==> src/rtl/rf_pkg.sv <==
// Shared types for the register-file writeback arbiter and its result FIFO.
package rf_pkg;

    localparam int REG_W          = 5;
    localparam int WORD_W         = 32;
    localparam int DEF_FIFO_DEPTH = 4;
    localparam int DEF_STARVE_MAX = 8;
    localparam int DEF_NREG       = 32;

    typedef logic [REG_W-1:0]  reg_idx_t;
    typedef logic [WORD_W-1:0] word_t;

    typedef struct packed {
        reg_idx_t wn;
        word_t    wd;
    } wb_entry_t;

    typedef enum logic {
        INT_PRIO,
        FPU_PRIO
    } arb_state_e;

    typedef enum logic [1:0] {
        WB_NONE,
        WB_INT,
        WB_FPU
    } wb_src_e;

    // Register 0 is hardwired to zero, so any write aimed at it is dropped.
    function automatic logic is_r0(input reg_idx_t r);
        return r == '0;
    endfunction

endpackage

==> src/rtl/regfile_wb_arbiter_if.sv <==
// Core-side bus of the writeback arbiter: integer writeback, decode sources,
// FPU issue/result handshake and the register-file write port.
interface regfile_wb_arbiter_if;
    import rf_pkg::*;

    logic     int_we;
    reg_idx_t int_wn;
    word_t    int_wd;
    reg_idx_t rs;
    reg_idx_t rt;
    logic     fpu_issue;
    reg_idx_t fpu_issue_wn;
    logic     fpu_valid;
    reg_idx_t fpu_wn;
    word_t    fpu_wd;
    logic     fpu_ready;
    logic     rf_we;
    reg_idx_t rf_wn;
    word_t    rf_wd;
    logic     stall;

    // Core / FPU side
    modport master (
        output int_we, int_wn, int_wd, rs, rt,
        output fpu_issue, fpu_issue_wn, fpu_valid, fpu_wn, fpu_wd,
        input  fpu_ready, rf_we, rf_wn, rf_wd, stall
    );

    // Arbiter side
    modport slave (
        input  int_we, int_wn, int_wd, rs, rt,
        input  fpu_issue, fpu_issue_wn, fpu_valid, fpu_wn, fpu_wd,
        output fpu_ready, rf_we, rf_wn, rf_wd, stall
    );

endinterface

==> src/rtl/wb_fifo.sv <==
// Small synchronous FIFO buffering FPU results until the write port is free.
// The head is visible combinationally so it can be written in the same cycle.
module wb_fifo
    import rf_pkg::*;
#(
    parameter int DEPTH = DEF_FIFO_DEPTH
) (
    input  logic      clk,
    input  logic      rst,
    input  logic      push,
    input  wb_entry_t push_data,
    input  logic      pop,
    output logic      full,
    output logic      empty,
    output wb_entry_t head
);

    localparam int PTR_W = $clog2(DEPTH);
    localparam int CNT_W = PTR_W + 1;

    wb_entry_t mem [DEPTH];

    logic [PTR_W-1:0] wr_ptr_q, wr_ptr_d;
    logic [PTR_W-1:0] rd_ptr_q, rd_ptr_d;
    logic [CNT_W-1:0] count_q, count_d;
    logic             do_push;
    logic             do_pop;

    assign full    = (count_q == CNT_W'(DEPTH));
    assign empty   = (count_q == '0);
    assign head    = mem[rd_ptr_q];
    // A full FIFO never takes a push, even if it pops in the same cycle.
    assign do_push = push & ~full;
    assign do_pop  = pop & ~empty;

    // Next pointers/count; depth is a power of two so pointers wrap naturally.
    always_comb begin
        wr_ptr_d = wr_ptr_q + PTR_W'(do_push);
        rd_ptr_d = rd_ptr_q + PTR_W'(do_pop);
        count_d  = count_q + CNT_W'(do_push) - CNT_W'(do_pop);
    end

    // Pointer and occupancy registers.
    always_ff @(posedge clk) begin
        if (rst) begin
            wr_ptr_q <= '0;
            rd_ptr_q <= '0;
            count_q  <= '0;
        end else begin
            wr_ptr_q <= wr_ptr_d;
            rd_ptr_q <= rd_ptr_d;
            count_q  <= count_d;
        end
    end

    // Entry storage; contents need no reset since the count gates visibility.
    always_ff @(posedge clk) begin
        if (do_push && !rst) begin
            mem[wr_ptr_q] <= push_data;
        end
    end

endmodule

==> src/rtl/regfile_wb_arbiter.sv <==
// Arbiter for the single register-file write port shared by the integer
// datapath and the FPU. Tracks in-flight FPU destinations in a scoreboard,
// stalls the core on hazards against them, and forces an FPU slot after the
// buffered head has lost the port STARVE_MAX times in a row.
module regfile_wb_arbiter
    import rf_pkg::*;
#(
    parameter int FIFO_DEPTH = DEF_FIFO_DEPTH,
    parameter int STARVE_MAX = DEF_STARVE_MAX,
    parameter int NREG       = DEF_NREG
) (
    input  logic                 clk,
    input  logic                 rst,
    regfile_wb_arbiter_if.slave  bus
);

    localparam int ST_W = $clog2(STARVE_MAX + 1);

    arb_state_e      state_q, state_d;
    logic [ST_W-1:0] starve_q, starve_d;
    logic [NREG-1:0] sb_q, sb_d;

    logic      fifo_full;
    logic      fifo_empty;
    logic      fifo_push;
    logic      fifo_pop;
    wb_entry_t fifo_head;
    wb_entry_t fifo_in;
    logic      hazard;
    wb_src_e   wb_src;
    logic      rf_we_c;
    reg_idx_t  rf_wn_c;
    word_t     rf_wd_c;

    assign fifo_in   = '{wn: bus.fpu_wn, wd: bus.fpu_wd};
    assign fifo_push = bus.fpu_valid & ~fifo_full & ~rst;
    assign fifo_pop  = (wb_src == WB_FPU);

    wb_fifo #(
        .DEPTH (FIFO_DEPTH)
    ) u_fifo (
        .clk       (clk),
        .rst       (rst),
        .push      (fifo_push),
        .push_data (fifo_in),
        .pop       (fifo_pop),
        .full      (fifo_full),
        .empty     (fifo_empty),
        .head      (fifo_head)
    );

    // A pending bit stays visible through the cycle its result is written.
    assign hazard = sb_q[bus.rs] | sb_q[bus.rt] | (bus.int_we & sb_q[bus.int_wn]);

    // Port arbitration and next state / starvation count.
    always_comb begin
        wb_src   = WB_NONE;
        state_d  = state_q;
        starve_d = starve_q;
        case (state_q)
            INT_PRIO: begin
                if (bus.int_we && !hazard) begin
                    wb_src = WB_INT;
                    if (!fifo_empty) begin
                        starve_d = starve_q + ST_W'(1);
                    end
                end else if (!fifo_empty) begin
                    wb_src   = WB_FPU;
                    starve_d = '0;
                end
                if (starve_d == ST_W'(STARVE_MAX)) begin
                    state_d = FPU_PRIO;
                end
            end
            FPU_PRIO: begin
                if (!fifo_empty) begin
                    wb_src = WB_FPU;
                end
                state_d  = INT_PRIO;
                starve_d = '0;
            end
            default: begin
                state_d  = INT_PRIO;
                starve_d = '0;
            end
        endcase
        // Nothing reaches the register file while reset is held.
        if (rst) begin
            wb_src = WB_NONE;
        end
    end

    // Scoreboard update: a new issue outranks a same-index clear.
    always_comb begin
        sb_d = sb_q;
        if (fifo_pop) begin
            sb_d[fifo_head.wn] = 1'b0;
        end
        if (bus.fpu_issue) begin
            sb_d[bus.fpu_issue_wn] = 1'b1;
        end
        sb_d[0] = 1'b0;
    end

    // Write-port mux; idle port drives zero index/data.
    always_comb begin
        rf_we_c = 1'b0;
        rf_wn_c = '0;
        rf_wd_c = '0;
        case (wb_src)
            WB_INT: begin
                rf_we_c = ~is_r0(bus.int_wn);
                rf_wn_c = bus.int_wn;
                rf_wd_c = bus.int_wd;
            end
            WB_FPU: begin
                rf_we_c = ~is_r0(fifo_head.wn);
                rf_wn_c = fifo_head.wn;
                rf_wd_c = fifo_head.wd;
            end
            default: begin
                rf_we_c = 1'b0;
            end
        endcase
    end

    // Arbiter FSM, starvation counter and scoreboard registers.
    always_ff @(posedge clk) begin
        if (rst) begin
            state_q  <= INT_PRIO;
            starve_q <= '0;
            sb_q     <= '0;
        end else begin
            state_q  <= state_d;
            starve_q <= starve_d;
            sb_q     <= sb_d;
        end
    end

    assign bus.rf_we     = rf_we_c;
    assign bus.rf_wn     = rf_wn_c;
    assign bus.rf_wd     = rf_wd_c;
    assign bus.stall     = ~rst & (hazard | (state_q == FPU_PRIO));
    assign bus.fpu_ready = rst | ~fifo_full;

endmodule

==> src/flat_wrapper.sv <==
// flat-port wrapper written by rule: the top's interface ports become plain ports
module regfile_wb_arbiter_flat import rf_pkg::*;
#(
    parameter int FIFO_DEPTH = DEF_FIFO_DEPTH,
    parameter int STARVE_MAX = DEF_STARVE_MAX,
    parameter int NREG       = DEF_NREG
)
  (clk, rst, bus_int_we, bus_int_wn, bus_int_wd, bus_rs, bus_rt, bus_fpu_issue, bus_fpu_issue_wn, bus_fpu_valid, bus_fpu_wn, bus_fpu_wd, bus_fpu_ready, bus_rf_we, bus_rf_wn, bus_rf_wd, bus_stall);
  regfile_wb_arbiter_if bus_i ();
  input  logic clk;
  input  logic rst;
  input wire logic [$bits(bus_i.int_we)-1:0] bus_int_we;
  input wire logic [$bits(bus_i.int_wn)-1:0] bus_int_wn;
  input wire logic [$bits(bus_i.int_wd)-1:0] bus_int_wd;
  input wire logic [$bits(bus_i.rs)-1:0] bus_rs;
  input wire logic [$bits(bus_i.rt)-1:0] bus_rt;
  input wire logic [$bits(bus_i.fpu_issue)-1:0] bus_fpu_issue;
  input wire logic [$bits(bus_i.fpu_issue_wn)-1:0] bus_fpu_issue_wn;
  input wire logic [$bits(bus_i.fpu_valid)-1:0] bus_fpu_valid;
  input wire logic [$bits(bus_i.fpu_wn)-1:0] bus_fpu_wn;
  input wire logic [$bits(bus_i.fpu_wd)-1:0] bus_fpu_wd;
  output wire logic [$bits(bus_i.fpu_ready)-1:0] bus_fpu_ready;
  output wire logic [$bits(bus_i.rf_we)-1:0] bus_rf_we;
  output wire logic [$bits(bus_i.rf_wn)-1:0] bus_rf_wn;
  output wire logic [$bits(bus_i.rf_wd)-1:0] bus_rf_wd;
  output wire logic [$bits(bus_i.stall)-1:0] bus_stall;
  assign bus_i.int_we = bus_int_we;
  assign bus_i.int_wn = bus_int_wn;
  assign bus_i.int_wd = bus_int_wd;
  assign bus_i.rs = bus_rs;
  assign bus_i.rt = bus_rt;
  assign bus_i.fpu_issue = bus_fpu_issue;
  assign bus_i.fpu_issue_wn = bus_fpu_issue_wn;
  assign bus_i.fpu_valid = bus_fpu_valid;
  assign bus_i.fpu_wn = bus_fpu_wn;
  assign bus_i.fpu_wd = bus_fpu_wd;
  assign bus_fpu_ready = bus_i.fpu_ready;
  assign bus_rf_we = bus_i.rf_we;
  assign bus_rf_wn = bus_i.rf_wn;
  assign bus_rf_wd = bus_i.rf_wd;
  assign bus_stall = bus_i.stall;
  regfile_wb_arbiter #(.FIFO_DEPTH(FIFO_DEPTH), .STARVE_MAX(STARVE_MAX), .NREG(NREG)) u_core (.clk(clk), .rst(rst), .bus(bus_i));
endmodule
==> config.mk <==
export PLATFORM = asap7
export DESIGN_NAME = regfile_wb_arbiter_flat
export DESIGN_NICKNAME = d
export VERILOG_FILES = /design/src/rtl/rf_pkg.sv /design/src/rtl/regfile_wb_arbiter_if.sv /design/src/rtl/wb_fifo.sv /design/src/rtl/regfile_wb_arbiter.sv /design/src/flat_wrapper.sv
export SDC_FILE = /design/constraint.sdc
export NUM_CORES = 1
export LEC_CHECK = 0
export ABC_AREA = 1
export BUFFER_PORTS_ARGS = -buffer_cell BUFx2_ASAP7_75t_R
export CAP_MARGIN = 20
export CELL_PAD_IN_SITES_DETAIL_PLACEMENT = 1
export CELL_PAD_IN_SITES_GLOBAL_PLACEMENT = 1
export CORE_UTILIZATION = 42
export CORNER = BC
export DETAILED_ROUTE_END_ITERATION = 6
export PLACE_DENSITY = 0.76
export SETUP_SLACK_MARGIN = 30.0
export SLEW_MARGIN = 20
export SYNTH_ARGS = -nofsm -noshare
export SYNTH_HDL_FRONTEND = slang
export SYNTH_SLANG_ARGS = --single-unit
==> constraint.sdc <==
# times in ps, capacitances in fF
create_clock -name clk -period 330 [get_ports clk]
set_input_delay 66 -clock clk [delete_from_list [all_inputs] [get_ports clk]]
set_output_delay 66 -clock clk [all_outputs]
set_load 5 [all_outputs]
==> results of run 1 <==
Yosys cell counts (3+ instances only):
master | number | area [um2]
OA21x2 | 9 | 0.919
NAND3x1 | 5 | 0.802
INVx1 | 76 | 3.32
AO21x1 | 301 | 26.3
OAI21x1 | 71 | 8.28
NAND2x2 | 6 | 0.875
AOI21x1 | 74 | 8.63
NAND2x1 | 126 | 11.0
BUFx6f | 5 | 0.729
BUFx2 | 78 | 5.69
AOI22x1 | 3 | 0.437
AOI211x1 | 5 | 0.875
DFFHQNx1 | 191 | 55.7
BUFx4f | 6 | 0.700
AO32x1 | 38 | 4.43
OR4x1 | 3 | 0.306
AND3x1 | 16 | 1.40
AND2x2 | 18 | 1.57
OR2x2 | 3 | 0.262
NOR2x1 | 199 | 17.4
cell type report:
cell class | count | area [um2]
fillers | 2464 | 179
clock buffers | 18 | 3.44
well taps | 140 | 4.08
repair buffers | 228 | 22.9
inverters | 82 | 3.89
multi-input cells | 889 | 86.2
clock inverters | 14 | 2.96
flip-flops and latches | 191 | 55.8
logic make-up (layout without fill, tap and decap cells):
group	Yosys count	in the layout	share of synthesized area, %
xor+xnor	1	1	0.106
compound gates	505	505	33.2
flops	191	191	36.6
simple gates	382	382	22.8
buf+inv	171	342	7.17
fa+ha+maj	1	1	0.134
path summary, 6_finish.rpt:
path	from	end	slack, ps	depth (start not counted)
setup / recovery	u_core.sb_q[6]	bus_rf_wd[24]	-55	13
hold / removal	bus_fpu_wd[23]	u_core.u_fifo.mem[1][23]	13	2
setup reg to reg	u_core.sb_q[21]	u_core.u_fifo.count_q[2]	-0.4	20
hold reg to reg	u_core.u_fifo.mem[0][1]	u_core.u_fifo.mem[0][1]	49	2
layer usage:
metal / up-vias / track usage, %
M1: 4533 / -
M2: 6309 / 25.3
M3: 517 / 20.1
M4: 106 / 2.40
M5: 2 / 2.49
M6: 0 / 0
M7: - / 0
cells in the final DEF (no fill, tap or decap), types with 3 or more instances in the layout:
| cell type | Yosys | layout |
|---|---|---|
| NAND3x1 | 5 | 5 |
| AND2x2 | 18 | 18 |
| NOR2x2 | 1 | 4 |
| INVx6 | 0 | 4 |
| OR2x2 | 3 | 3 |
| BUFx12f | 0 | 3 |
| BUFx2 | 78 | 95 |
| AO21x1 | 301 | 301 |
| OAI21x1 | 71 | 71 |
| AOI211x1 | 5 | 5 |
| INVx1 | 76 | 70 |
| AO32x2 | 0 | 38 |
| AOI22x1 | 3 | 3 |
| BUFx6f | 5 | 65 |
| DFFHQNx1 | 191 | 183 |
| NOR2x1 | 199 | 196 |
| BUFx3 | 0 | 64 |
| BUFx10 | 0 | 16 |
| AND3x1 | 16 | 16 |
| INVx3 | 2 | 3 |
| DFFHQNx2 | 0 | 8 |
| INVx2 | 2 | 8 |
| NAND2x2 | 6 | 7 |
| INVx5 | 2 | 5 |
| OR4x1 | 3 | 3 |
| OA21x2 | 9 | 9 |
| AOI21x1 | 74 | 74 |
| NAND2x1 | 126 | 125 |
worst max-delay path, stage by stage (launching register included):
cell and delay, ps:
DFFHQNx2 54, AOI21x1 15, OAI21x1 11, NAND2x1 12, AOI21x1 9, NAND2x1 11, OAI21x1 17, NAND2x2 16
NOR3x2 12, AOI21x1 15, BUFx6f 18, BUFx12f 14, AO32x2 25, BUFx6f 14
flip-flops by register name, indices dropped and copies added, names as in the netlist:
register                count
u_core.u_fifo.mem         148
u_core.sb_q                31
u_core.starve_q             4
u_core.u_fifo.count_q       3
u_core.u_fifo.rd_ptr_q      2
u_core.u_fifo.wr_ptr_q      2
u_core.state_q              1
stage by stage:
step / area [um2] / setup TNS, ps
2_1_floorplan: 153 / -1152
3_3_place_gp: 168 / -1417
3_5_place_dp: 168 / -1634
4_1_cts: 179 / -1850
5_1_grt: 179 / -2460
6_report: 179 / -1986
timing repair:
action | in CTS | in global routing
setup endpoints to repair | 40 | 72
setup buffers | 8 | 3
resized for setup | 132 | 13
pin swaps | 12 | 5
gates cloned | 4 | 0
report_power, final:
part	total, mW	leakage [nW]	switching [mW]	internal [mW]
Combinational	1.81	79.5	0.882	0.927
Clock	0.730	4.74	0.396	0.334
Sequential	1.63	28.9	0.220	1.42
==> reports/qor.yml, run 1 <==
run_status: "complete, but fails checks"
failed_checks: "negative setup slack"
hold_viol: 0
synthesis.instances: 1251
fin_worst_skew_ps: 6.66
diodes: 0
timing.final.setup_violations: 40
critical_path.startpoint_type: "flop"
yosysWarningCount: 1
detailedRoute.firstPassIterationCount: 4
dp_slack_ps: -42.2
avgRoutedWirePerCell_um: 2.38
worst-endpoint-arrival_ps: 319
die-height_um: 21.0
cts_hold_repair.buffers: 0
ioPinCount: 134
tritoncts: "built"
hold_ws_ps: 13.5
postRouteAntennaNets: 0
grt_pass1_wl_mm: 5.77
synth.lib_cells_used.distinct: 31
achievable-frequency_mhz: 2600
die_width_um: 21.0
final_period_minus_worst_setup_slack_ps: 385
finish.cell_count_without_fillers: 1562
initial_core_util_pct: 42.4
final_core_utilization_pct: 50.1
core_area_um2: 358
dr_total_vias: 11500
post-dp-hpwl_mm: 2.66
synth.net_count: 1346
drc: 0
synth-seq-cells: 191
cellPowerDensity_mw_per_mm2: 23300
max_cap_violations: 0
place_congestion: 0.614
initialDrtViolationCount: 230
setup.worst_path.end_class: "output pin"
yosysSeqAreaShare_pct: 36.6
clockRootBuffer: "BUFx4"
groute.usage.overall_pct: 10.3
place.detailed.instances: 1515
unrepaired_setup_endpoints_after_global_routing: "true"
final_max_slew_viol_count: 0
drt-m2-wl_mm: 1.59
synth_async_sr_flop_share_pct: 0
period_share_pct: 117
path_clk_slew_ps: 16
worst_ir_drop_vdd_uv: 6600
timing.hold.worst.class: "in2reg"
clock_latency_on_the_worst_skew_pair_ps: 67
h-tree-depth: 4
numClockSinks: 191
fin_ws_ps: -54.9
syn2layout_area_growth_pct: 18.0
clockBufferDepth: 2
placementRows: 70
number_of_global_route_vias_before_repair: 11100
design.die.area_um2: 442
p_leak_nw: 113
timing.max_slew.rel_slack_pct: 56.3
critPathRequiredTime_ps: 264
wl_m4_um: 269
timing.setup.critical_path_class: "reg2out"
port-buffer-count: 133
postSynth.topFlopCell: "DFFHQNx1"
timing_worst_slew_pin_value_ps: 140
pin_count_of_the_biggest_net_entering_global_routing: 43
cts_made_buffers: 17
path_max_fanout: 9
drive_above_1_share_pct: 25.7
nNetsFinal: 1504
syn_area_um2: 152
post-layout-total-power_mw: 4.17
drt-total-wl_mm: 3.72
vias_per_cell: 7.34
m3RoutedLength_mm: 1.75
grt_overflow: 0
syn-mean-instance-area_um2: 0.122
(Power assumes the default switching activity.)
==> inputs of run 2 (changes only) <==
--- a/config.mk
+++ b/config.mk
@@ -12,8 +12,9 @@
 export CELL_PAD_IN_SITES_GLOBAL_PLACEMENT = 1
 export CORE_UTILIZATION = 42
 export CORNER = BC
+export CTS_CLUSTER_DIAMETER = 15
 export DETAILED_ROUTE_END_ITERATION = 6
-export PLACE_DENSITY = 0.76
+export PLACE_DENSITY_LB_ADDON = 0.3
 export SETUP_SLACK_MARGIN = 30.0
 export SLEW_MARGIN = 20
 export SYNTH_ARGS = -nofsm -noshare
==> run 2 against run 1 <==
- worst setup slack got worse by 0.41 ps
- clock power up 14%
- cell count fell by 0.70%
- total power grew 1.3%
- worst hold slack got worse by 3.9 ps
- sequential cell count did not move
- design area down 0.60%
- die area unchanged
- the flow still finishes with violations (negative setup slack)
- global-route usage down 0.15 points
- register-to-register slack better by 28 ps
- maximum frequency fell by 0.11%
- combinational power decreased by 3%
==> reports/qor.yml, run 2 (same netlist as run 1, synthesis figures left out) <==
cellInternalPower_mw: 2.76  # +3.3%
cp_slowest_cell: "DFFHQNx2"
dpl-instance-area_um2: 167  # -0.54%
regMostFlops: "u_core.u_fifo.mem"
cts_made_buffers: 17  # unchanged
path_clk_slew_ps: 15  # about the same
h-tree-depth: 4  # unchanged
path_delay_family: "simple AND/OR/NAND/NOR gates"
dr_total_vias: 11400  # -0.34%
design.die.area_um2: 442  # unchanged
mostFrequentLayoutCells: "AO21x1, NOR2x1, DFFHQNx1"
m3RoutedLength_mm: 1.77  # +0.80%
timing_worst_slew_pin_value_ps: 156  # +16.2 ps
number_of_global_route_vias_before_repair: 11100  # -0.23%
fin_worst_skew_ps: 8.10  # +1.44 ps
post-dp-hpwl_mm: 2.66  # about the same
combined_area_of_the_multi_input_logic_cells_um2: 86.2  # about the same
share_clk_of_total_power_pct: 19.7  # +2.2 points
port-buffer-count: 133  # unchanged
core_area_um2: 358  # unchanged
final_period_minus_worst_setup_slack_ps: 385  # +0.415 ps
initial_core_util_pct: 42.4  # unchanged
timing.final.setup_violations: 39  # -2.5%
cp.buffers_inverters: 4  # +1
initialDrtViolationCount: 212  # -7.8%
detailedRoute.firstPassIterationCount: 4  # unchanged
period_share_pct: 117  # +0.13 points
grt_pass1_wl_mm: 5.67  # -1.7%
vias_per_cell: 7.37  # +0.37%
ioPinCount: 134  # unchanged
drt-total-wl_mm: 3.68  # -1.1%
achievable-frequency_mhz: 2600  # -0.11%
largest_register_ffs: 148  # unchanged
drive_above_1_share_pct: 25.5  # -0.15 points
die_width_um: 21.0  # unchanged
fill_cells: 2423  # -1.7%
grt_overflow: 0  # unchanged
place_congestion: 0.608  # -0.98%
post-route-cell-area_um2: 178  # -0.60%
most_frequent_standard_cell_in_the_layout_excluding_fill_and_tap_cells: "AO21x1"
wl_m4_um: 295  # +9.7%
timing.max_slew.rel_slack_pct: 51.2  # -5.1 points
failed_checks: "negative setup slack"
reg_top3: "u_core.u_fifo.mem x148, u_core.sb_q x31, u_core.starve_q x4"
postRouteAntennaNets: 0  # unchanged
drc: 0  # unchanged
pwr-share-comb_pct: 41.6  # -1.7 points
unrepaired_setup_endpoints_after_global_routing: "true"
nNetsFinal: 1493  # -0.73%
worst-endpoint-arrival_ps: 319  # about the same
placementRows: 70  # unchanged
clockRootBuffer: "BUFx4"
hold_viol: 0  # unchanged
max_cap_violations: 0  # unchanged
setup.worst_path.end_class: "output pin"
switching_share_pct: 34.6  # -1.3 points
finish.cell_count_without_fillers: 1551  # -0.70%
critical_path.startpoint_type: "flop"
diodes: 0  # unchanged
run_status: "complete, but fails checks"
seq_area_um2: 55.8  # unchanged
final_max_slew_viol_count: 0  # unchanged
groute.usage.overall_pct: 10.2  # -0.15 points
tritoncts: "built"
place.detailed.instances: 1506  # -0.59%
cellPowerDensity_mw_per_mm2: 23700  # +1.9%
pin_count_of_the_biggest_net_entering_global_routing: 38  # -12%
timing.hold.worst.class: "in2reg"
net-switching-power_mw: 1.46  # -2.3%
clockBufferDepth: 2  # unchanged
worst_ir_drop_vdd_uv: 6990  # +6.0%
crit_chain: "AND2x2 > NOR2x1 > OAI21x1 > NAND2x1 > NOR2x1 > NAND2x1 > INVx1 > NOR2x1 > NOR3x2 > AOI21x1 > BUFx6f > BUFx6f > AO32x2 > BUFx6f"
avgRoutedWirePerCell_um: 2.37  # -0.40%
syn2layout_area_growth_pct: 17.3
timing.setup.critical_path_class: "reg2out"
path_max_fanout: 9  # unchanged
timing.critical_path.slowest_cell_delay_ps: 52  # -2 ps
fin_ws_ps: -55.4  # -0.415 ps
drt-m2-wl_mm: 1.52  # -4.2%
die-height_um: 21.0  # unchanged
p_leak_nw: 112  # -0.76%
cts_hold_repair.buffers: 0  # unchanged
numClockSinks: 191  # unchanged
clock_latency_on_the_worst_skew_pair_ps: 70  # +2 ps
p_seq_share_pct: 38.6  # -0.6 points
critPathRequiredTime_ps: 264  # about the same
[run 2: power groups by stage]
stage / clock network, mW / registers [mW] / logic (mW)
floorplan: 0 / 1.64 / 1.41
global placement: 0 / 1.66 / 1.63
detailed placement: 0 / 1.67 / 1.65
CTS: 0.840 / 1.64 / 1.74
global route: 0.865 / 1.65 / 1.84
finish: 0.834 / 1.63 / 1.76
[run 2: area by class of cell]
class / instances / area share [%]
clock buffers: 21 / 2.76
clock inverters: 11 / 1.17
inverters: 82 / 2.23
multi-input cells: 889 / 48.3
flip-flops and latches: 191 / 31.3
well taps: 140 / 2.29
repair buffers: 217 / 11.9
[run 2: metrics by stage]
stage	total power, mW	utilization, %	hold WS (ps)	setup slack, ps	setup TNS [ps]
after floorplan	3.05	-	46.3	-30.6	-1152
after global placement	3.29	46.6	48.2	-36.1	-1317
after detailed placement	3.31	46.6	48.2	-37.1	-1466
after CTS	4.21	49.4	11.0	-48.7	-1757
after global routing	4.35	49.8	7.19	-63.9	-2391
final	4.23	49.8	9.56	-55.4	-2057
[run 2: final timing paths]
check	from	cells past startpoint	slack [ps]	to
max	u_core.sb_q[23]	14	-55	bus_rf_wd[25]
min	rst	2	10	u_core.u_fifo.count_q[0]
max reg2reg	u_core.sb_q[23]	18	27	u_core.u_fifo.count_q[2]
min reg2reg	u_core.u_fifo.mem[3][4]	2	49	u_core.u_fifo.mem[3][4]
[run 2: what timing repair did]
| item | CTS | global route |
|---|---|---|
| endpoints found under the hold margin | 0 | 0 |
| resized for setup | 113 | 22 |
| endpoints found under the setup margin | 40 | 43 |
| setup buffers | 5 | 6 |
| gates cloned | 0 | 2 |
| pin swaps | 1 | 8 |
[run 2: routing by layer]
layer	up-vias	part of all wire [%]	global-route usage, %
M1	4511	-	-
M3	509	48	20.2
M7	-	0	0
M4	99	8.0	3.22
M2	6305	41	24.1
M5	4	2.6	1.96
M6	0	0	0
